### config.mk
export PLATFORM = asap7
export DESIGN_NAME = crc_frame_rx
export DESIGN_NICKNAME = d
export VERILOG_FILES = /design/src/rtl/crc_frame_rx.sv
export SDC_FILE = /design/constraint.sdc
export NUM_CORES = 1
export LEC_CHECK = 0
export BUFFER_PORTS_ARGS = -buffer_cell BUFx2_ASAP7_75t_R
export CORE_MARGIN = 0.75
export CORE_UTILIZATION = 62
export CORNER = WC
export CTS_CLUSTER_DIAMETER = 40
export DETAILED_ROUTE_END_ITERATION = 16
export PLACE_DENSITY = 0.87
export SKIP_LAST_GASP = 1
export SLEW_MARGIN = 10
export SYNTH_ARGS = -nofsm -noshare
export SYNTH_HDL_FRONTEND = slang
export SYNTH_SLANG_ARGS = --single-unit
export TNS_END_PERCENT = 50
### constraint.sdc
# times in ps, capacitances in fF
create_clock -name clk -period 550 [get_ports clk]
set_input_delay 110 -clock clk [delete_from_list [all_inputs] [get_ports clk]]
set_output_delay 110 -clock clk [all_outputs]
set_load 0.5 [all_outputs]
### src/rtl/crc_frame_rx.sv
// crc_frame_rx: bit-serial frame receiver with an on-the-fly CRC check.
// A frame is BW payload bits followed by CRC_BW CRC bits, MSB first. The
// running polynomial remainder is updated per accepted bit. A frame passes
// when the remainder of the whole frame is zero. The payload and its pass
// flag are then held on a valid/ready port.
//
// Handshake: payload_out/crc_ok are valid while frame_valid=1 and remain
// stable until a rising edge where frame_valid=1 and frame_ready=1. That
// edge transfers the frame.
module crc_frame_rx #(
    parameter int                BW      = 40,
    parameter int                CRC_BW  = 8,
    parameter logic [CRC_BW-1:0] DIVISOR = 8'b0000_0111
) (
    input  logic          clk,
    input  logic          rst,
    input  logic          sof,
    input  logic          bit_in,
    input  logic          bit_valid,
    input  logic          frame_ready,
    output logic          frame_valid,
    output logic [BW-1:0] payload_out,
    output logic          crc_ok,
    output logic          busy,
    output logic          drop
);

    localparam int TOTAL = BW + CRC_BW;
    localparam int CW    = $clog2(TOTAL + 1);

    // Count value held when the final frame bit arrives, and payload length.
    localparam logic [CW-1:0] CNT_LAST = CW'(TOTAL - 1);
    localparam logic [CW-1:0] CNT_BW   = CW'(BW);

    typedef enum logic [1:0] {
        S_IDLE = 2'd0,
        S_RECV = 2'd1,
        S_HOLD = 2'd2
    } state_t;

    state_t              r_state;
    state_t              w_next_state;
    logic [CW-1:0]       r_cnt;
    logic [CRC_BW-1:0]   r_rem;
    logic [BW-1:0]       r_payload;
    logic                r_crc_ok;
    logic                r_drop;

    logic                w_start;     // bit_in is bit 0 of a new frame
    logic                w_cont;      // bit_in continues the current frame
    logic                w_discard;   // bit_in is accepted but thrown away
    logic                w_last;      // bit_in completes the frame
    logic [CRC_BW-1:0]   w_rem_base;
    logic [CRC_BW-1:0]   w_rem_next;
    logic [BW-1:0]       w_payload_shift;

    // State register.
    always_ff @(posedge clk) begin
        if (rst) begin
            r_state <= S_IDLE;
        end else begin
            r_state <= w_next_state;
        end
    end

    // Next-state and per-bit classification: start, continue or discard.
    always_comb begin
        w_next_state = r_state;
        w_start      = 1'b0;
        w_cont       = 1'b0;
        w_discard    = 1'b0;
        case (r_state)
            S_IDLE: begin
                if (bit_valid) begin
                    if (sof) begin
                        w_start      = 1'b1;
                        w_next_state = S_RECV;
                    end else begin
                        w_discard = 1'b1;
                    end
                end
            end
            S_RECV: begin
                if (bit_valid) begin
                    if (sof) begin
                        // Abort and restart. The state stays in RECV.
                        w_start = 1'b1;
                    end else begin
                        w_cont = 1'b1;
                        if (r_cnt == CNT_LAST) begin
                            w_next_state = S_HOLD;
                        end
                    end
                end
            end
            S_HOLD: begin
                if (frame_ready) begin
                    if (bit_valid && sof) begin
                        // Back-to-back: the next frame starts in the transfer cycle.
                        w_start      = 1'b1;
                        w_next_state = S_RECV;
                    end else begin
                        w_next_state = S_IDLE;
                        w_discard    = bit_valid;
                    end
                end else begin
                    w_discard = bit_valid;
                end
            end
            default: begin
                w_next_state = S_IDLE;
            end
        endcase
    end

    // State-decoded outputs.
    always_comb begin
        frame_valid = (r_state == S_HOLD);
        busy        = (r_state == S_RECV);
    end

    // One division step. A new frame restarts from a zero remainder.
    always_comb begin
        w_rem_base      = w_start ? '0 : r_rem;
        w_rem_next      = {w_rem_base[CRC_BW-2:0], bit_in}
                          ^ (w_rem_base[CRC_BW-1] ? DIVISOR : '0);
        w_payload_shift = {r_payload[BW-2:0], bit_in};
        w_last          = w_cont && (r_cnt == CNT_LAST);
    end

    // Datapath: bit counter, remainder, payload shift register, flags.
    always_ff @(posedge clk) begin
        if (rst) begin
            r_cnt     <= '0;
            r_rem     <= '0;
            r_payload <= '0;
            r_crc_ok  <= 1'b0;
            r_drop    <= 1'b0;
        end else begin
            r_drop <= w_discard;
            if (w_start) begin
                r_cnt     <= CW'(1);
                r_rem     <= w_rem_next;
                r_payload <= w_payload_shift;
            end else if (w_cont) begin
                r_cnt <= r_cnt + CW'(1);
                r_rem <= w_rem_next;
                // Only payload bits enter the shift register. CRC bits update only the remainder.
                if (r_cnt < CNT_BW) begin
                    r_payload <= w_payload_shift;
                end
                if (w_last) begin
                    r_crc_ok <= (w_rem_next == '0);
                end
            end else if ((r_state == S_HOLD) && frame_ready) begin
                r_cnt <= '0;
            end
        end
    end

    assign payload_out = r_payload;
    assign crc_ok      = r_crc_ok;
    assign drop        = r_drop;

endmodule
==> results by group, run 1 <==
STA
  – Final period util: between 80% and 90%
  – TNS Setup: 0 ps
  – Fin crit period: roughly 440 ps
  – Worst Tran Pin Value: 130 ps
  – Final hold vios: 0
  – RSZ-0062 raised after global routing: false
  – Min setup slack post-route: 105 ps
  – Clock Skews: 7.68 ps
  – Fmax: 2250 MHz
  – Final Max Tran Viols: 0
  – Worst slew margin: between 50% and 60%
  – Final setup violation count: 0

Global routing
  – Overall Global Routing Usage: 7.66%
  – First-pass GRT wire length: 971 um
  – Largest net degree at the start of global routing: 44
  – Grt ovf: 0
  – Vias in the first global route: between 2,000 and 2,500

Worst setup path
  – Data required time at the worst endpoint: 636 ps
  – Cells on worst reg2reg path: 6
  – CP Capture Type: register
  – CP max FO: 24
  – Worst Setup Path Type: reg2reg
  – Critical Path Source Type: register
  – Worst EP arrival: 531 ps

Synthesis
  – Synth Register Bits: 58
  – Yosys top cell by area: DFFHQNx1
  – Top post-synthesis cells by area: DFFHQNx1 (40%), OA211x2 (14%), NAND2x1 (9.8%)
  – Post-synthesis average cell area: 0.125 sq um
  – Register area share after synthesis: between 40% and 50%
  – Unique masters post-synth: 26
  – Ys Warns: 1
  – Share of the synthesized area in the top cell type: 40.3%
  – Post-synthesis net count: about 340
  – Cells after Synth: 337
  – Synthesized area: 42.0 sq um

Final layout
  – Area of the multi-input gates: 16.1 sq um
  – Syn-to-layout area delta: 1.84%
  – Fillers: about 370
  – Register area: 16.9 sq um
  – Ant. Diodes: 0
  – Most frequent cells in the layout: BUFx2 (63), DFFHQNx1 (58), INVx1 (57)
  – Most common cell after layout, fill and taps aside: BUFx2
  – Layout cell share with drive strength beyond 1: 41.6%
  – Fin nets: 342

Floorplan
  – Starting Density: a little over three fifths
  – Row count: 30
  – Die Span X: 9.73 um
  – Die area: approximately 95 sq um
  – Die H: between 9 and 10 um
  – I/O pin count: 50
  – Core area: 66.5 sq um

Clock tree
  – Clk buf depth: 2
  – CTS tree: done
  – H-Tree Depth: 3
  – Post-CTS Setup Repair Bufs: 0
  – Worst skew pair latency: around 90 ps
  – CTS sink count: 58
  – Clk root buf: BUFx2
  – Cts hold-fix bufs: 0
  – Num CTS Buffers: 9
  – Worst-path clk slew: between 40 and 50 ps
  – PostCTS Resize Cnt: 0

Run status
  – Status: finished clean

Hold path
  – Hold Path Class: in2reg
  – Hold-critical path depth: 2

Drt
  – Vias per cell: between 6 and 7
  – TritonRoute pass-1 iters: 4
  – Initial drt markers: 73
  – DRC viols: 0
  – Routed wire length: 564 um
  – Post-route ant nets: 0
  – DR vias: 2,507
  – Routed wire length per instance: 1.41 um

Job
  – Max cap viols: 0

Place
  – IO buf count: 49
  – Placement Setup Slack: 83.7 ps
  – Routability Congestion: 0.548
  – Post-DP HPWL: 407 um

Pwr
  – PwrDens: 4730 nW/um^2
  – Peak VDD IR: 1.43 mV
  – Final Power: 0.000202 W
  – Lkg Pwr: 529 nW
worst paths after layout:
path | slack, ps | endpoint | start
worst min-delay path | 40 | payload_out[0]$_SDFFE_PP0P_ | rst
worst min register to register | 115 | payload_out[0]$_SDFFE_PP0P_ | payload_out[0]$_SDFFE_PP0P_
worst max register to register | 105 | payload_out[16]$_SDFFE_PP0P_ | r_state[0]$_SDFFE_PP0P_
worst max-delay path | 105 | payload_out[16]$_SDFFE_PP0P_ | r_state[0]$_SDFFE_PP0P_
layer usage:
metal	GRT usage (%)	share of wire (%)	wire [um]
M2	16.9	42	239
M3	14.4	46	262
M4	2.45	6.7	38
M5	3.80	4.1	23
M6	0	0	0
M7	0	0	0
Yosys cell counts:
master / count
AND2x2: 3
AND3x1: 4
AND3x2: 1
AND4x1: 3
AO21x1: 8
AO21x2: 1
AO31x2: 1
AO32x1: 1
AOI211x1: 1
AOI21x1: 4
BUFx12f: 5
BUFx2: 15
BUFx3: 45
BUFx6f: 1
DFFHQNx1: 58
INVx1: 57
NAND2x1: 47
NOR2x1: 8
OA211x2: 51
OA21x2: 9
OAI21x1: 3
OR2x2: 3
OR3x1: 1
OR4x1: 4
XNOR2x2: 2
XOR2x2: 1
layout make-up:
type                            count  share of cell area, %
Tap cell                           60                   4.09
Multi-Input combinational cell    156                   37.6
Sequential cell                    58                   39.6
Clock inverter                      1                  0.171
Timing Repair Buffer               54                   9.55
Clock buffer                       15                   3.17
Inverter                           57                   5.83
where the power goes:
part	internal, W	switching (W)
Clock	0.0000307	0.0000331
Combinational	0.0000152	0.0000133
Sequential	0.000105	0.00000433
Total	0.000151	0.0000508
critical path: stages, from the launching register on:
cell and delay [ps]:
DFFHQNx1 115, INVx1 40, AND4x1 56, AO21x2 71
BUFx5 78, NAND2x1 20, OA211x2 56
registers in the layout, indices dropped and copies added (netlist names):
register / count
drop: 1
payload_out: 40
r_cnt: 6
r_rem: 8
crc_ok: 1
r_state: 2
metrics by stage:
stage          hold slack (ps)  std cells  instance area (sq um)  util (%)
3_3_place_gp               113        385                   41.3      62.1
3_5_place_dp               115        385                   41.3      62.1
2_1_floorplan              101        337                   42.0         -
5_1_grt                   33.1        401                   42.7      64.3
4_1_cts                   36.8        401                   42.7      64.3
6_report                  40.1        401                   42.7      64.3
logic make-up after synthesis:
family | after synthesis | share of synthesized area [%]
buffers and inverters | 123 | 21.4
flip-flops | 58 | 40.3
AO/OA/AOI/OAI | 79 | 21.5
XOR/XNOR | 3 | 1.15
AND/OR/NAND/NOR | 74 | 15.7
Note: power is estimated with default switching activity, not from simulation.
==> inputs of run 2 (changes only) <==
--- a/config.mk
+++ b/config.mk
@@ -5,13 +5,14 @@
 export SDC_FILE = /design/constraint.sdc
 export NUM_CORES = 1
 export LEC_CHECK = 0
+export ABC_AREA = 1
 export BUFFER_PORTS_ARGS = -buffer_cell BUFx2_ASAP7_75t_R
 export CORE_MARGIN = 0.75
-export CORE_UTILIZATION = 62
+export CORE_UTILIZATION = 57
 export CORNER = WC
 export CTS_CLUSTER_DIAMETER = 40
 export DETAILED_ROUTE_END_ITERATION = 16
-export PLACE_DENSITY = 0.87
+export PLACE_DENSITY = 0.81
 export SKIP_LAST_GASP = 1
 export SLEW_MARGIN = 10
 export SYNTH_ARGS = -nofsm -noshare
==> constraint.sdc (replaced) <==
# times in ps, capacitances in fF
create_clock -name clk -period 450 [get_ports clk]
set_input_delay 90 -clock clk [delete_from_list [all_inputs] [get_ports clk]]
set_output_delay 90 -clock clk [all_outputs]
set_load 0.5 [all_outputs]
==> run 2 against run 1 <==
Compared with the run above: cell count is 9.0% higher; sequential power is 24% higher; sequential cell count unchanged; via count is 5.8% higher; register-to-register slack got worse by 86 ps; synthesized area fell by 2.9%; design area up 9.7%; critical endpoint is now payload_out[8]$_SDFFE_PP0P_.
==> results by group, run 2 <==
Worst setup path
  – Delay-heaviest family, CP: compound AO/OA/AOI/OAI gates
  – Critical Path Source Type: register
  – Slowest cell delay on critical path: 110 ps (-6 ps)
  – RR Endpoint: payload_out[8]$_SDFFE_PP0P_
  – Crit path capture: payload_out[8]$_SDFFE_PP0P_
  – Cells on worst reg2reg path: 8 (+2)
  – Worst r2r src: r_state[0]$_SDFFE_PP0P_
  – Worst EP arrival: 499 ps (-32 ps)
  – Levels on crit path: 8 (+2)
  – Worst path most repeated cell: NAND2x1
  – Worst Setup Path Type: reg2reg
  – Setup crit start: r_state[0]$_SDFFE_PP0P_
  – CP max FO: 31 (+29%)
  – Data required time at the worst endpoint: 518 ps (-118 ps)
  – Flop2flop setup slack: 19 ps (-86 ps)
  – CP max-delay cell: DFFHQNx1
  – Crit-path cells: INVx2 > NAND2x1 > NOR2x1 > NAND2x1 > OA21x2 > BUFx6f > OAI21x1 > AOI21x1
  – CP Capture Type: register
  – WP buf/inv: 2 (unchanged)

Pwr
  – PwrDens: 5810 nW/um^2 (+23%)
  – Peak VDD IR: 1.75 mV (+23%)
  – Lkg Pwr: 552 nW (+4.4%)

Synthesis
  – Main synth FF type: DFFHQNx1
  – Yosys top cell by area: DFFHQNx1
  – Asr flop ratio synth: 0% (unchanged)
  – Ys Warns: 1 (unchanged)
  – Top post-synthesis cells by count: INVx1 (62), DFFHQNx1 (58), AOI21x1 (51)
  – Synthesized area: 40.8 sq um (-2.9%)
  – Top post-synthesis cells by area: DFFHQNx1 (42%), AOI21x1 (15%), OAI21x1 (13%)
  – Post-synthesis net count: 319 (-7.0%)
  – Unique masters post-synth: 21 (-19%)
  – Share of the synthesized area in the top cell type: 41.5% (+1.2 points)
  – Post-synthesis average cell area: 0.130 sq um (+4.5%)
  – Register area share after synthesis: 41.5% (+1.2 points)
  – Synth Register Bits: 58 (unchanged)
  – Cells after Synth: 313 (-7.1%)
  – Count leader, synth: INVx1

STA
  – Hold WS: 22.4 ps (-17.7 ps)
  – Clock Skews: 8.77 ps (+1.08 ps)
  – Fmax: 2320 MHz (+3.2%)
  – Worst slew margin: 71.8% (+12 points)
  – Final period util: 95.8% (+15 points)
  – Final Max Tran Viols: 0 (unchanged)
  – Final hold vios: 0 (unchanged)
  – Worst Tran Pin Value: 90.4 ps (-39.4 ps)
  – Fin crit period: 431 ps (-13.7 ps)
  – TNS Setup: 0 ps (unchanged)
  – Final setup violation count: 0 (unchanged)
  – RSZ-0062 raised after global routing: false

Global routing
  – Vias in the first global route: 2,599 (+8.3%)
  – Grt ovf: 0 (unchanged)
  – Overall Global Routing Usage: 8.08% (+0.42 points)
  – Largest net degree at the start of global routing: 32 (-27%)
  – First-pass GRT wire length: 1.05 mm (+8.3%)

Final layout
  – Max FFs per register: 40 (unchanged)
  – Layout cell share with drive strength beyond 1: 26.1% (-16 points)
  – Ant. Diodes: 0 (unchanged)
  – Most frequent cells in the layout: BUFx2 (72), INVx1 (61), DFFHQNx1 (58)
  – Syn-to-layout area delta: 15.0%
  – Fin nets: 377 (+10%)
  – Most common cell after layout, fill and taps aside: BUFx2

Clock tree
  – CTS tree: done
  – Cts hold-fix bufs: 0 (unchanged)
  – Clk root buf: BUFx2
  – H-Tree Depth: 3 (unchanged)
  – Worst-path clk slew: 45 ps (about the same)
  – Worst skew pair latency: 93 ps (+3 ps)
  – Clk buf depth: 2 (unchanged)
  – Num CTS Buffers: 9 (unchanged)
  – CTS sink count: 58 (unchanged)

Drt
  – Post-route ant nets: 0 (unchanged)
  – Routed wire length per instance: 1.34 um (-4.5%)
  – Routed wire length: 587 um (+4.1%)
  – DRC viols: 0 (unchanged)
  – TritonRoute pass-1 iters: 2 (-2)
  – Initial drt markers: 72 (-1.4%)
  – Vias per cell: 6.07 (-2.9%)
  – DR vias: 2,653 (+5.8%)

Floorplan
  – Die area: 99.1 sq um (+4.7%)
  – Core area: 70.5 sq um (+6.1%)
  – Die Span X: 9.96 um (+2.3%)
  – Die H: 9.96 um (+2.3%)
  – I/O pin count: 50 (unchanged)
  – Starting Density: 57.8% (-5.3 points)
  – Row count: 31 (+3.3%)

Hold path
  – Hold Path Class: in2reg

Place
  – IO buf count: 49 (unchanged)
  – Post-DP HPWL: 453 um (+11%)
  – Routability Congestion: 0.530 (-3.3%)

Job
  – Max cap viols: 0 (unchanged)

Run status
  – Status: finished clean
-- run 2: cell count changes in the layout (fill, tap and decap cells not counted), moves of 3 or more --
cell,delta
OR4x1,-4
OAI21x1,+41
AO21x1,+10
OAI22x1,+3
BUFx2,+9
INVx1,+4
AOI21x1,+47
NAND2x1,-29
AND3x1,+3
OA211x2,-51
OR3x1,+3
OR2x2,-3
-- run 2: where the power goes --
group / internal, W / switching (W) / leakage, nW
Clock: 0.0000499 / 0.0000419 / 28.3
Sequential: 0.000130 / 0.00000558 / 157
Combinational: 0.0000189 / 0.0000257 / 367
Total: 0.000199 / 0.0000732 / 552
-- run 2: what timing repair did --
action                                  CTS  global route
hold endpoints to repair                  0             0
setup buffers                             0             1
resized for setup                         0             0
endpoints found under the setup margin    0             2
-- run 2: cells by family after synthesis --
| family | Yosys count | share of synthesized area, % |
|---|---|---|
| DFF | 58 | 41.5 |
| and+or+nand+nor | 47 | 10.6 |
| buffers and inverters | 82 | 12.8 |
| xor gates and xnor gates | 3 | 1.18 |
| AOI/OAI and AO/OA | 123 | 33.9 |
-- run 2: routing by layer --
layer | up-vias | wire length (um) | GRT usage (%)
M7 | - | 0 | 0
M6 | 0 | 0 | 0
M5 | 0 | 26 | 3.37
M4 | 37 | 42 | 3.68
M3 | 89 | 279 | 15.0
M2 | 1411 | 239 | 17.7
M1 | 1116 | - | -
-- run 2: through the flow --
stage                     instance area, sq um  total power (W)  cells  util (%)  setup slack [ps]
after floorplan                           40.8         0.000177    313         -              43.3
after global placement                    45.1         0.000185    421      64.0              35.1
after detailed placement                  45.1         0.000186    421      64.0              26.4
after CTS                                 46.8         0.000273    436      66.4              18.4
after global routing                      46.9         0.000281    437      66.5            0.0684
final                                     46.9         0.000272    437      66.5              18.8
-- run 2: cell type report --
class	instances	area, sq um
sequential	58	16.9
fill	401	23.6
tap	62	1.81
clock buffer	15	1.68
multi-input combinational	173	18.6
timing repair buffer	65	5.00
inverter	64	2.86
-- run 2: how the worst min path moves through the flow --
stage	start	cells after the start	endpoint	slack, ps
after detailed placement	payload_out[35]$_SDFFE_PP0P_	1	payload_out[35]$_SDFFE_PP0P_	78
after global routing	rst	2	crc_ok$_SDFFE_PP0P_	17
after CTS	rst	2	crc_ok$_SDFFE_PP0P_	21
after global placement	payload_out[22]$_SDFFE_PP0P_	1	payload_out[22]$_SDFFE_PP0P_	77
after floorplan	payload_out[0]$_SDFFE_PP0P_	1	payload_out[0]$_SDFFE_PP0P_	76
final	rst	2	crc_ok$_SDFFE_PP0P_	22
